File: src/rtl/i2s_capture_seq.sv
// Capture sequencer for the I2S receive path: flush, settle, arm,
// then stream exactly capture_len FIFO words out on a valid/ready port.
module i2s_capture_seq #(
  parameter int DW = 32,
  parameter int CW = 16
) (
  input  logic          clk,
  input  logic          rst,
  input  logic          start,
  input  logic          abort,
  input  logic [1:0]    trig_mode,
  input  logic [CW-1:0] capture_len,
  input  logic [7:0]    settle_samples,
  input  logic          avg_flag,
  input  logic          ext_trig,
  output logic          i2s_en,
  output logic          fifo_en,
  output logic          fifo_flush,
  output logic          fifo_rd,
  input  logic          fifo_empty,
  input  logic          fifo_full,
  input  logic [DW-1:0] fifo_rdata,
  output logic          m_valid,
  output logic [DW-1:0] m_data,
  output logic          m_last,
  input  logic          m_ready,
  output logic          busy,
  output logic          done,
  output logic          overrun,
  output logic [CW-1:0] captured_cnt
);

  typedef enum logic [2:0] {
    IDLE, FLUSH, SETTLE, ARM, CAPTURE, DONE
  } state_t;

  state_t        state, state_nx;
  logic [CW-1:0] len_q;
  logic [CW-1:0] issued;
  logic [7:0]    settle_q;
  logic [7:0]    disc_cnt;
  logic          ext_trig_q;
  logic          trig;
  logic          go;
  logic          accept;

  assign go     = (state == IDLE) & start & ~abort;
  assign accept = m_valid & m_ready;
  assign busy   = (state != IDLE);

  always_comb begin
    unique case (trig_mode)
      2'b01:   trig = avg_flag;
      2'b10:   trig = ext_trig & ~ext_trig_q;
      default: trig = 1'b1;
    endcase
  end

  always_comb begin
    state_nx   = state;
    i2s_en     = 1'b0;
    fifo_en    = 1'b0;
    fifo_flush = 1'b0;
    fifo_rd    = 1'b0;
    done       = 1'b0;
    unique case (state)
      IDLE: begin
        if (go) state_nx = FLUSH;
      end
      FLUSH: begin
        fifo_flush = 1'b1;
        i2s_en     = 1'b1;
        state_nx   = (settle_q != 8'd0) ? SETTLE : ARM;
      end
      SETTLE: begin
        i2s_en  = 1'b1;
        fifo_en = 1'b1;
        fifo_rd = ~fifo_empty;
        if (fifo_rd && (disc_cnt + 8'd1 == settle_q))
          state_nx = ARM;
      end
      ARM: begin
        i2s_en  = 1'b1;
        fifo_en = 1'b1;
        fifo_rd = ~fifo_empty;
        if (trig)
          state_nx = (len_q == '0) ? DONE : CAPTURE;
      end
      CAPTURE: begin
        i2s_en  = 1'b1;
        fifo_en = 1'b1;
        fifo_rd = ~fifo_empty & (~m_valid | m_ready)
                & (issued < len_q);
        if (accept && m_last) state_nx = DONE;
      end
      DONE: begin
        done     = 1'b1;
        state_nx = IDLE;
      end
      default: state_nx = IDLE;
    endcase
    // Abort wins over everything and never pops a word.
    if (abort && state != IDLE) begin
      state_nx   = IDLE;
      fifo_flush = 1'b1;
      fifo_rd    = 1'b0;
    end
  end

  always_ff @(posedge clk or posedge rst) begin
    if (rst) begin
      state        <= IDLE;
      len_q        <= '0;
      settle_q     <= '0;
      issued       <= '0;
      disc_cnt     <= '0;
      ext_trig_q   <= 1'b0;
      m_valid      <= 1'b0;
      m_data       <= '0;
      m_last       <= 1'b0;
      overrun      <= 1'b0;
      captured_cnt <= '0;
    end else begin
      state      <= state_nx;
      ext_trig_q <= ext_trig;
      if (go) begin
        len_q        <= capture_len;
        settle_q     <= settle_samples;
        issued       <= '0;
        disc_cnt     <= '0;
        overrun      <= 1'b0;
        captured_cnt <= '0;
      end
      if (state == SETTLE && fifo_rd)
        disc_cnt <= disc_cnt + 8'd1;
      if (state == CAPTURE && fifo_full)
        overrun <= 1'b1;
      if (state == CAPTURE && accept)
        captured_cnt <= captured_cnt + CW'(1);
      if (state == CAPTURE && !abort) begin
        if (fifo_rd) begin
          m_valid <= 1'b1;
          m_data  <= fifo_rdata;
          m_last  <= (issued + CW'(1)) == len_q;
          issued  <= issued + CW'(1);
        end else if (accept) begin
          m_valid <= 1'b0;
          m_last  <= 1'b0;
        end
      end else begin
        m_valid <= 1'b0;
        m_last  <= 1'b0;
      end
    end
  end

endmodule
File: config.mk
export PLATFORM = asap7
export DESIGN_NAME = i2s_capture_seq
export DESIGN_NICKNAME = d
export VERILOG_FILES = /design/src/rtl/i2s_capture_seq.sv
export SDC_FILE = /design/constraint.sdc
export NUM_CORES = 1
export LEC_CHECK = 0
export BUFFER_PORTS_ARGS = -buffer_cell BUFx2_ASAP7_75t_R
export CORE_MARGIN = 1
export CORE_UTILIZATION = 50
export CORNER = BC
export DETAILED_ROUTE_END_ITERATION = 7
export GPL_TIMING_DRIVEN = 0
export PLACE_DENSITY = 0.74
export SETUP_SLACK_MARGIN = 30.0
export SYNTH_ARGS = -nofsm -noshare
export SYNTH_HDL_FRONTEND = slang
export SYNTH_SLANG_ARGS = --single-unit
File: constraint.sdc
# times in ps, capacitances in fF
create_clock -name clk -period 320 [get_ports clk]
set_clock_uncertainty 20 [all_clocks]
set_input_delay 48 -clock clk [delete_from_list [all_inputs] [get_ports clk]]
set_output_delay 48 -clock clk [all_outputs]
set_load 5 [all_outputs]
=== Word level (Yosys, flattened, before mapping) ===
Index checks and enable logic that the tools add are counted.

* Logic and storage cells: 90
* Output and inout bits: 57
* Bits in registers: 103
* Input port bits: 67

* Reductions and logical operators: 20
* Equality and inequality tests: 14
* Mux-type cells: 30
* Order comparisons: 1
* Add/subtract/negate cells: 3
* Bitwise operators: 11

{| class="wikitable"
|+ Operators with widths
! cell !! number
|-
| $mux 16 || 5
|-
| $add 16x1->16 const B || 2
|-
| $eq 16x16->1 || 1
|-
| $logic_not 16->1 || 1
|-
| $lt 16x16->1 || 1
|-
| $mux 8 || 2
|-
| $mux 1 || 15
|-
| $mux 3 || 5
|-
| $pmux 3 s5 || 1
|-
| $ne 3x3->1 const B || 4
|-
| $add 8x1->8 const B || 1
|-
| $eq 8x8->1 || 1
|-
| $reduce_bool 8->1 || 1
|-
| $logic_and 1x1->1 || 7
|-
| $and 1x1->1 || 6
|-
| $eq 3x2->1 const B || 2
|-
| $eq 3x3->1 const B || 2
|-
| $reduce_bool 2->1 || 3
|-
| $not 1->1 || 4
|-
| $pmux 1 s2 || 2
|-
| $reduce_and 4->1 || 1
|-
| $reduce_or 4->1 || 1
|-
| $eq 3x1->1 const B || 1
|-
| $logic_not 3->1 || 1
|-
| other kinds (9) || 9
|}

=== Logic depth before layout (Yosys ltp) ===
Gate-level depths: netlist (run 1).

* Depth in word-level cells: 8
* Depth in mapped cells: 11
* Gate-level depth less buffers: 8

=== Worst setup path after synthesis (run 1) ===
Ideal clock, no wire load.

* Path kind: register to register
* From: register issued[1]
* To: register m_last
* Arrival: 271.4 ps
* Data required time: 285.3 ps
* Period minus slack after synthesis: 306.1 ps
* Setup slack: 13.9 ps
* Library setup time: 14.7 ps
* Cell stages (with the launch flop): 11
* Buffers on the path: 3
* Path through: DFFASRHQNx1 > BUFx6f > OR4x1 > BUFx6f > OR5x1 > BUFx2 > OR3x1 > OR3x1 > XNOR2x2 > AND4x1 > AO22x2

* Cells in the longest elaborated chain, start to end: 6
* Elaborated cells between the ends (all ways): 9
* Classes of those cells: add/sub (1); order compare (1); eq/ne (2); mux (4); bitwise (1)

{| class="wikitable"
|+ Ends and longest elaborated chain
! what !! line !! RTL
|-
| start, declared || 39 || <nowiki>logic [CW-1:0] issued;</nowiki>
|-
| start signal, assigned || 145 || <nowiki>issued <= issued + CW'(1);</nowiki>
|-
| $lt 16x16->1 || 93 || <nowiki>& (issued < len_q);</nowiki>
|-
| $and 1x1->1 || 93 ||
|-
| $pmux 1 s2 || 66 || <nowiki>unique case (state)</nowiki>
|-
| $mux 1 || 103 || <nowiki>if (abort && state != IDLE) begin</nowiki>
|-
| $mux 1 || 141 || <nowiki>if (fifo_rd) begin</nowiki>
|-
| $mux 1 || 140 || <nowiki>if (state == CAPTURE && !abort) begin</nowiki>
|-
| end signal, assigned || 144 || <nowiki>m_last <= (issued + CW'(1)) == len_q;</nowiki>
|-
| end, declared || 25 || <nowiki>output logic m_last,</nowiki>
|}

Parallel ways exist; a longest one is shown, timed or not.
A chain may end at the register's enable or synchronous reset.

=== Final worst setup path (run 1) ===
* From: register issued[9]
* To: output port fifo_rd

* Cells in the longest elaborated chain, start to end: 4

{| class="wikitable"
|+ Ends and longest elaborated chain
! what !! line !! RTL
|-
| $lt 16x16->1 || 93 ||
|-
| $and 1x1->1 || 93 ||
|-
| $pmux 1 s2 || 66 ||
|-
| $mux 1 || 103 ||
|-
| end, declared || 19 || <nowiki>output logic fifo_rd,</nowiki>
|}

Every way passes these cells.

==> results of run 1 <==
[critical path, stage by stage (launching register included)]
cell	delay [ps]
DFFASRHQNx1	49
XNOR2x2	29
AND4x1	26
AND5x1	31
OAI21x1	11
AND4x2	16
OA21x2	18
BUFx6f	14
[per-layer routing]
| metal | share of wire | global-route usage | vias to the layer above |
|---|---|---|---|
| M7 | 0 | 0 | - |
| M6 | 0 | 0 | 0 |
| M5 | 0.030 | 0.0254 | 0 |
| M4 | 0.093 | 0.0240 | 74 |
| M3 | 0.51 | 0.215 | 401 |
| M2 | 0.36 | 0.236 | 3977 |
| M1 | - | - | 2824 |
[per-stage QoR]
step | worst slack (ps) | area [µm²] | TNS, ps | util | cells
detailed placement | 0.749 | 106 | 0 | 0.601 | 980
global placement | -3.61 | 105 | -68.1 | 0.598 | 978
global route | 0.589 | 120 | 0 | 0.683 | 1128
CTS | 7.03 | 117 | 0 | 0.667 | 1099
floorplan | 20.5 | 93.2 | 0 | - | 757
finish | 6.03 | 120 | 0 | 0.683 | 1128
[timing repair]
action | CTS | global route
hold buffers | 61 | 11
cloned | 5 | 1
gates resized for setup | 47 | 12
endpoints found under the setup margin | 53 | 52
hold endpoints to repair | 60 | 11
setup buffers | 37 | 17
pin swaps | 23 | 21
[logic make-up (layout without fill, tap and decap cells)]
kind of cell,count (synthesis),after routing
AOI/OAI and AO/OA,175,175
other,1,103
adders and majority gates,2,2
DFF,103,103
xor gates and xnor gates,30,30
buffers and inverters,139,412
and+or+nand+nor,205,205
[placed cells by master (no fill, tap or decap), types with 27 or more instances in the layout]
cell,n
OA21x2,70
BUFx2,215
INVx1,98
AND3x1,27
BUFx3,53
DFFASRHQNx1,103
TIEHIx1,103
OR2x2,55
AO21x1,48
XNOR2x2,27
[worst min path at each step]
stage,cells after the start,slack (ps),to,from
after global placement,1,23,captured_cnt[5],captured_cnt[5]
after global routing,3,-0.01,len_q[8],capture_len[8]
final,3,0.6,len_q[8],capture_len[8]
after CTS,3,0.03,settle_q[3],settle_samples[3]
after floorplan,0,18,ext_trig_q,ext_trig
after detailed placement,1,23,captured_cnt[5],captured_cnt[5]
[power by group through the flow]
stage                     sequential, mW  clock [mW]  combinational, mW
after floorplan                    0.559           0              0.581
after global placement             0.574           0              0.674
after detailed placement           0.571           0              0.682
after CTS                          0.549       0.276              0.762
after global routing               0.556       0.287              0.807
final                              0.550       0.271              0.777
[sequential cells by signal, summed over array words and instances (netlist names)]
signal / count
disc_cnt: 8
issued: 16
captured_cnt: 16
len_q: 16
overrun: 1
m_last: 1
state: 3
m_data: 32
ext_trig_q: 1
m_valid: 1
settle_q: 8
[cell type report]
cell class                      instances  area share
Clock buffer                           10     0.00960
Clock inverter                          6     0.00413
Tap cell                               98      0.0238
Sequential cell                       103       0.325
Buffer                                 37      0.0347
Timing Repair Buffer                  257       0.174
Inverter                              102      0.0379
Tie cell                              103      0.0375
Multi-Input combinational cell        412       0.353
==> impl_results.md, run 1 <==
* Status: complete, no violations
* Post-synthesis adder-cell area fraction at 0.00296
* Port buffer count at around 120
* Placer Congestion at approximately 0.55
* Core Area at between 150 and 200 µm²
* DR WL M4 at between 150 and 200 µm
* CTS clk-pin slew, worst paths at around 24 ps
* Hold Violations, Final at 0
* Mean number of vias per cell at roughly 6.5
* YS warnings at 1
* Arrival time worst endpoint at about 250 ps
* Per-cell routed wire length at 1.78 µm
* Sequential fraction of design power at 0.344
* Clock power share at 0.169
* Inserted Clock Buffers at 9
* Slew Viols, Final at 0
* Switch Pwr at a little over 0.6 mW
* WS Path Type: reg2out
* Synthesized area at ~89 µm²
* IO Count at around 120
* Wl on M2 at 732 µm
* Post-synth top flop: DFFASRHQNx1
* Multi-input combinational cell area at ~42 µm²
* Synth top area share at 0.440
* DR vias at between 7000 and 8000
* Xor and xnor area share after synthesis at 0.0544
* Routed Antenna Nets at 0
* Power Total at 1.60 mW
* Avg Inst Size Synth at roughly 0.14 µm²
* Comb pwr share at 0.486
* #FFs+latches synth at between 100 and 150
* Switch share at 0.385
* Reg2reg end: issued[0]
* Die X at 15.3 µm
* TritonCTS clock tree: done
* Htree depth at 3
* Clock latency on the worst-skew pair at 51 ps
* DRC at 0
* Slew HR at 0.628
* Post-synthesis compound-gate area fraction at 0.208
* Final Cycle Share at 0.981
* M3 Wirelength at approximately 1.0 mm
* Unrepaired setup endpoints after global routing: true
* DP HPWL at around 1.4 mm
* Initial drt markers at 140
* Cell variety after synth at 36
* Die Y at between 15 and 20 µm
* F_max at 3180 MHz
* Critical Path Sink Type: primary output
* Final setup fails at 0
* Tightest Pin Transition at 119 ps
* Critical path startpoint: issued[9]
* Pleak at 76.5 nW
* Reg-to-Reg Start: issued[9]
* Max clock buf depth at 2
* Post-Synthesis Cells at around 660
* Clock sinks at 103
* Max-cap violations at 0
* Pint at a little under 1 mW
* Area grow syn2layout at 35.3%
* Post-layout min period at about 310 ps
* Startpoint class of the critical path: register
* Commonest cells post-synth: DFFASRHQNx1, INVx1, OA21x2
* First-pass detailed-route iteration total at 4
* Row cnt at approximately 50
* Reg2reg path depth at 12
* Async S/R FF share, synth at 1.00
* Initial core utilization at 0.505
* Largest family of logic cells by synthesized area: simple AND/OR/NAND/NOR gates
* Hold crit path type: in2reg
* Global-route wire length before repair at 3.13 mm
* R2R Setup Slk at roughly 7.5 ps
* Pwr dens at ~13000 nW/µm²
* Max IR drop VDD at roughly 0.005 V
* Vias in the first global route at 6631
* Routed WL at roughly 2.0 mm
* GRT Overall Usage at 0.103
* Filler cells at a little over 900
* Most common cell in the netlist: DFFASRHQNx1
* Critical path data required time at between 200 and 300 ps
* Clk root buf: BUFx4
* Share of layout cells above drive strength 1 at 0.493
* Yosys top cell by area: DFFASRHQNx1
* Final #Nets at between 1000 and 1500
* Post-synthesis simple-gate area fraction at 0.210
* Top area cells in the synthesized netlist: DFFASRHQNx1, OA21x2, OR2x2
* ANT cells at 0
* Seq/Total Area, Yosys at 0.440
* Worst hold margin at 0.634 ps
* Crit path max fanout at 5
* Reg area at between 30 and 40 µm²
* Capture point of the worst path: fifo_rd
* Die area at approximately 230 µm²
* GR Overflow Total at 0
* Largest net degree at the start of global routing at 43
Power figures use the tool's default switching activity.
==> inputs of run 2 (changes only) <==
==> constraint.sdc (replaced) <==
# times in ps, capacitances in fF
create_clock -name clk -period 299 [get_ports clk]
set_clock_uncertainty 20 [all_clocks]
set_input_delay 44.85 -clock clk [delete_from_list [all_inputs] [get_ports clk]]
set_output_delay 44.85 -clock clk [all_outputs]
set_load 5 [all_outputs]
==> run 2 against run 1 <==
- via count is 3.9% higher
- global-route usage up 0.69 points
- largest cell class unchanged
- sequential share of layout area down 0.57 points
- utilization increased by 1.2 points
- register-to-register slack lost 21 ps
- the flow now finishes with violations (negative setup slack)
- first-iteration DRC count rose by 44%
- non-clock buffer count increased by 18
- worst setup slack got worse by 19 ps
- critical path depth rose by 5
==> impl_results.md, run 2 (same netlist as run 1, synthesis figures left out) <==
* Crit-path max cell delay at around 50 ps
* Placed cell area at 106 µm²
* Row cnt at just under 50
* Largest delay share family, worst path: compound AO/OA/AOI/OAI gates
* Reg-to-Reg Start: issued[9]
* Final #Nets at between 1000 and 1500
* Most frequent CP cell: BUFx6f
* Mean number of vias per cell at about 6.6
* First-pass detailed-route iteration total at 4
* Critical Path Sink Type: register
* Area grow syn2layout at 37.8%
* Clock sinks at 103
* Pleak at 79.4 nW
* DR top layer: M5
* Multi-input combinational cell area at between 40 and 50 µm²
* Pre-CTS WS at -13.4 ps
* Crit path max fanout at 6
* Max IR drop VDD at between 0.005 and 0.006 V
* Critical path data required time at about 320 ps
* R2R Setup Slk at -13 ps
* Power Total at around 1.7 mW
* Critical path, cell by cell: XNOR2x2 -> AND4x1 -> AND5x1 -> OAI21x1 -> AND4x2 -> BUFx3 -> BUFx6f -> BUFx6f -> OA21x2 -> BUFx6f -> AO21x1 -> OA211x2
* Placer Congestion at 0.583
* Max-cap violations at 0
* Post-route setup slack at -13.3 ps
* Placed Cells at 980
* Per-cell routed wire length at 1.84 µm
* Post-Layout Inst Area at roughly 120 µm²
* Arrival time worst endpoint at between 300 and 400 ps
* DP HPWL at around 1.5 mm
* Wl on M2 at 729 µm
* IO Count at roughly 120
* Filler cells at just under 900
* Status: complete, but fails checks
* Clk root buf: BUFx4
* CTS clk-pin slew, worst paths at roughly 23 ps
* Reg2reg end: issued[2]
* Non-Filler Instances at between 1000 and 1500
* Final setup fails at 48
* Reg2reg path depth at 12
* Reg area at 39.0 µm²
* GRT Overall Usage at 0.110
* Max FFs per register at 32
* Global-route wire length before repair at 3.32 mm
* Slew HR at 0.723
* Tightest Pin Transition at 88.5 ps
* Unrepaired setup endpoints after global routing: true
* TritonCTS clock tree: done
* ANT cells at 0
* Hold crit path type: in2async
* Slew Viols, Final at 0
* Core Area at 176 µm²
* WS Path Type: reg2reg
* Post-layout min period at roughly 310 ps
* Most common cell after layout, fill and taps aside: BUFx2
* Biggest register: m_data
* Worst Path Buf+Inv at 4
* Worst hold margin at roughly 1.6 ps
* Final Cycle Share at 1.04
* GR Overflow Total at 0
* Hold Violations, Final at 0
* Largest net degree at the start of global routing at 42
* DR WL M4 at between 200 and 250 µm
* Startpoint class of the critical path: register
* Max clock buf depth at 2
* Initial core utilization at 0.505
* F_max at roughly 3200 MHz
* Share of layout cells above drive strength 1 at 0.501
* Pwr dens at ~14000 nW/µm²
* Routed Antenna Nets at 0
* Vias in the first global route at between 7000 and 8000
* Routed WL at between 2 and 2.5 mm
* Die area at between 200 and 250 µm²
* Htree depth at 3
* Port buffer count at approximately 120
* DRC at 0
* Clock latency on the worst-skew pair at 50 ps
* Initial drt markers at roughly 200
* M3 Wirelength at about 1.1 mm
* Die Y at around 15 µm
* Critical-path top delay cell: DFFASRHQNx1
* Failing checks: negative setup slack
* Final Util at 0.695
* Inserted Clock Buffers at 9
* Die X at around 15 µm
* Most frequent cells in the layout: BUFx2, DFFASRHQNx1, TIEHIx1
* Setup TNS at -276 ps
* DR vias at ~7600
[run 2: worst max path at each step]
stage               slack, ps  startpoint  depth (start not counted)   endpoint
finish                    -13   issued[9]                         12  issued[2]
global route              -19   issued[8]                          8    fifo_rd
CTS                       -13   issued[8]                          8    fifo_rd
detailed placement        -13   issued[0]                         10     m_last
global placement          -20         rst                          2  issued[2]
floorplan                -0.5   issued[0]                         10     m_last
[run 2: where the power goes]
group | leakage (nW) | switching, mW | internal, mW | total (mW)
clock network | 1.63 | 0.175 | 0.154 | 0.328
registers | 10.9 | 0.0939 | 0.496 | 0.590
logic | 66.9 | 0.385 | 0.437 | 0.822
[run 2: layout make-up]
cell class	count	share of cell area
plain buffers	37	0.0333
clock buffers	13	0.0142
clock inverters	3	0.00203
inverters	102	0.0371
multi-input cells	412	0.347
flip-flops and latches	103	0.320
well taps	98	0.0234
tie cells	103	0.0369
repair buffers	275	0.186
[run 2: timing repair]
action	in CTS	in global routing
hold buffers	85	0
setup endpoints to repair	56	55
cloned	6	2
pin swaps	39	15
setup buffers	55	2
gates resized for setup	50	10
endpoints found under the hold margin	79	0
[run 2: metal layers]
metal,track usage,vias to the layer above
M4,0.0250,77
M7,0,-
M1,-,2860
M3,0.233,552
M5,0.0286,0
M2,0.247,4073
M6,0,0
[run 2: worst register-to-register path, stage by stage (launching register included)]
cell and delay, ps:
DFFASRHQNx1 50, XNOR2x2 29, AND4x1 27, AND5x1 31
OAI21x1 11, AND4x2 16, BUFx3 14, BUFx6f 12
BUFx6f 11, OA21x2 25, BUFx6f 20, AO21x1 16
OA211x2 26
==> inputs of run 3 (changes only) <==
--- a/config.mk
+++ b/config.mk
@@ -5,6 +5,7 @@
 export SDC_FILE = /design/constraint.sdc
 export NUM_CORES = 1
 export LEC_CHECK = 0
+export ABC_AREA = 1
 export BUFFER_PORTS_ARGS = -buffer_cell BUFx2_ASAP7_75t_R
 export CORE_MARGIN = 1
 export CORE_UTILIZATION = 50
==> run 3 against run 2 <==
- the flow now finishes without violations
- power grew 26%
- area after synthesis grew 3.7%
- maximum frequency grew 5.6%
- via count shrank 1.8%
- synthesized cell count grew 2.7%
- worst setup slack gained 17 ps
- sequential power grew 14%
- first-iteration DRC count shrank 33%
- routed wire length shrank 0.66%
- die area grew 3.2%
- largest cell class unchanged
- largest power group unchanged
==> impl_results.md, run 3 <==
* Pint at about 1.3 mW
* Post-synthesis compound-gate area fraction at 0.172
* Seq/Total Area, Yosys at 0.425
* R2R Setup Slk at between 5 and 6 ps
* F_max at between 3000 and 4000 MHz
* Clock power share at 0.131
* Comb pwr share at 0.563
* Post-layout min period at ~300 ps
* Htree depth at 3
* Clk root buf: BUFx4
* DR vias at about 7400
* Row cnt at between 40 and 50
* Filler cells at roughly 900
* Arrival time worst endpoint at around 230 ps
* Biggest register: m_data
* Xor and xnor area share after synthesis at 0.0664
* Area grow syn2layout at 43.6%
* Max clock buf depth at 2
* Mean number of vias per cell at about 6.1
* Synth top area share at 0.425
* DP HPWL at approximately 1.4 mm
* Critical Path Sink Type: primary output
* Max FFs per register at 32
* Largest family of logic cells by synthesized area: simple AND/OR/NAND/NOR gates
* Clock sinks at roughly 100
* Inserted Clock Buffers at 9
* Port buffer count at ~120
* Reg2reg end: issued[6]
* Yosys top cell by area: DFFASRHQNx1
* GRT Overall Usage at 0.106
* IO Count at about 120
* Max-cap violations at 0
* Die area at between 200 and 250 µm²
* Crit path depth at 9
* Non-Filler Instances at 1216
* YS warnings at 1
* Startpoint class of the critical path: register
* Crit path max fanout at 4
* Most common cell in the netlist: INVx1
* Vias in the first global route at 7014
* Crit-path max cell delay at 46 ps
* Hold Violations, Final at 0
* Critical path data required time at approximately 230 ps
* Wl on M2 at between 700 and 800 µm
* Post-synth top flop: DFFASRHQNx1
* Largest net degree at the start of global routing at between 40 and 50
* Final setup fails at 0
* Worst Path Buf+Inv at 3
* Synthesized area at roughly 90 µm²
* Switch share at 0.421
* Hold wc startpoint: fifo_rdata[27]
* Top area cells in the synthesized netlist: DFFASRHQNx1, NOR2x1, AO21x1
* Final #Nets at between 1000 and 1500
* Die Y at approximately 16 µm
* Placed Cells at around 1000
* DR top layer: M5
* Largest delay share family, worst path: buffers and inverters
* First-pass detailed-route iteration total at 3
* Cell variety after synth at 37
* Die X at 15.6 µm
* DRC at 0
* Async S/R FF share, synth at 1.00
* Post-Synthesis Cells at 673
* Min-Delay Path Depth at 4
* Reg2reg path depth at 15
* Most frequent cells in the layout: BUFx2, INVx1, DFFASRHQNx1, TIEHIx1
* CTS clk-pin slew, worst paths at approximately 24 ps
* Clock latency on the worst-skew pair at about 52 ps
* Max IR drop VDD at roughly 0.0047 V
* Hold crit path type: in2reg
* M3 Wirelength at 1.08 mm
* #FFs+latches synth at approximately 100
* Tightest Pin Transition at about 94 ps
* Critical path, cell by cell: BUFx10 -> XOR2x2 -> NOR3x1 -> AOI21x1 -> OAI21x1 -> AOI21x1 -> OAI21x1 -> INVx1 -> BUFx3
* WS Path Type: reg2out
* Commonest cells post-synth: INVx1, DFFASRHQNx1, NOR2x1
* ANT cells at 0
* Per-cell routed wire length at between 1.5 and 2 µm
* Routed Antenna Nets at 0
* Pleak at 82.6 nW
* Global-route wire length before repair at roughly 3.4 mm
* Pwr dens at about 17000 nW/µm²
* Final Cycle Share at 0.989
* Unrepaired setup endpoints after global routing: true
* Switch Pwr at ~0.93 mW
* Placer Congestion at 0.577
* Reg-to-Reg Start: issued[4]
* Most common cell after layout, fill and taps aside: BUFx2
* GR Overflow Total at 0
* Routed WL at approximately 2.1 mm
* Initial drt markers at 134
* Core Area at approximately 180 µm²
* Post-synthesis simple-gate area fraction at 0.250
* Share of layout cells above drive strength 1 at 0.445
* Critical-path top delay cell: DFFASRHQNx1
* DR WL M4 at 162 µm
* Setup TNS at 0 ps
* Sequential fraction of design power at 0.306
* Initial core utilization at 0.515
* Post-synthesis adder-cell area fraction at 0.00999
* WHS Endpoint: m_data[27]
* Slew HR at 0.706
* TritonCTS clock tree: done
* Slew Viols, Final at 0
* Status: complete, no violations
* Avg Inst Size Synth at roughly 0.14 µm²
==> run 3: changes by cell type after synthesis, moves of 24 or more <==
cell	before	now
OA21x2	70	8
OR2x2	55	3
AO21x1	48	72
AND2x2	13	44
NAND2x1	25	58
NOR2x1	21	82
OR3x1	24	0
==> run 3: through the flow <==
step | power, mW | area (µm²) | hold slack (ps) | setup slack [ps] | utilization
after floorplan | 1.56 | 96.4 | 14.9 | 22.5 | -
after global placement | 1.72 | 108 | 18.1 | -19.0 | 0.606
after detailed placement | 1.73 | 109 | 18.1 | 4.16 | 0.610
after CTS | 2.17 | 130 | 4.06 | -3.00 | 0.726
after global routing | 2.27 | 132 | 2.37 | -4.68 | 0.739
final | 2.20 | 132 | 6.51 | 3.27 | 0.739
==> run 3: kinds of logic after synthesis <==
| logic type | Yosys count |
|---|---|
| AOI/OAI and AO/OA | 153 |
| adders and majority gates | 7 |
| other | 1 |
| DFF | 103 |
| xor gates and xnor gates | 38 |
| buffers and inverters | 136 |
| and+or+nand+nor | 235 |
==> run 3: how the worst max path moves through the flow <==
stage	startpoint	to	slack [ps]
floorplan	issued[1]	m_last	23
global route	issued[4]	fifo_rd	-5
CTS	issued[4]	fifo_rd	-3
detailed placement	issued[1]	m_last	4
finish	issued[4]	fifo_rd	3
global placement	rst	issued[3]	-19
==> run 3: area by class of cell <==
cell class / instances / area [µm²] / share of cell area
Multi-Input combinational cell: 433 / 48.2 / 0.365
Sequential cell: 103 / 39.0 / 0.296
Timing Repair Buffer: 327 / 27.0 / 0.204
Inverter: 113 / 5.23 / 0.0396
Tie cell: 103 / 4.51 / 0.0341
Buffer: 23 / 3.21 / 0.0243
Tap cell: 98 / 2.86 / 0.0216
Clock inverter: 6 / 1.05 / 0.00795
Clock buffer: 10 / 0.991 / 0.00751
==> run 3: power groups by stage <==
stage	combinational [mW]	clock [mW]	sequential (mW)
final	1.24	0.289	0.673
after global routing	1.28	0.306	0.681
after CTS	1.20	0.293	0.672
after detailed placement	1.04	0	0.698
after global placement	1.03	0	0.699
after floorplan	0.875	0	0.681
==> run 3: worst min-delay path, stage by stage <==
cell    delay (ps)
BUFx2           10
BUFx2           12
BUFx2           12
AO21x1          13
==> run 3: per-layer routing <==
layer	vias to the layer above	GRT usage
M7	-	0
M6	0	0
M5	0	0.0334
M4	90	0.0205
M3	433	0.227
M2	4002	0.237
M1	2904	-
==> run 3: timing repair <==
item | 4_1_cts | 5_1_grt
setup buffers | 55 | 20
endpoints found under the hold margin | 78 | 0
resized for setup | 98 | 8
hold buffers | 119 | 0
cloned | 8 | 0
endpoints found under the setup margin | 59 | 63
pin swaps | 27 | 12
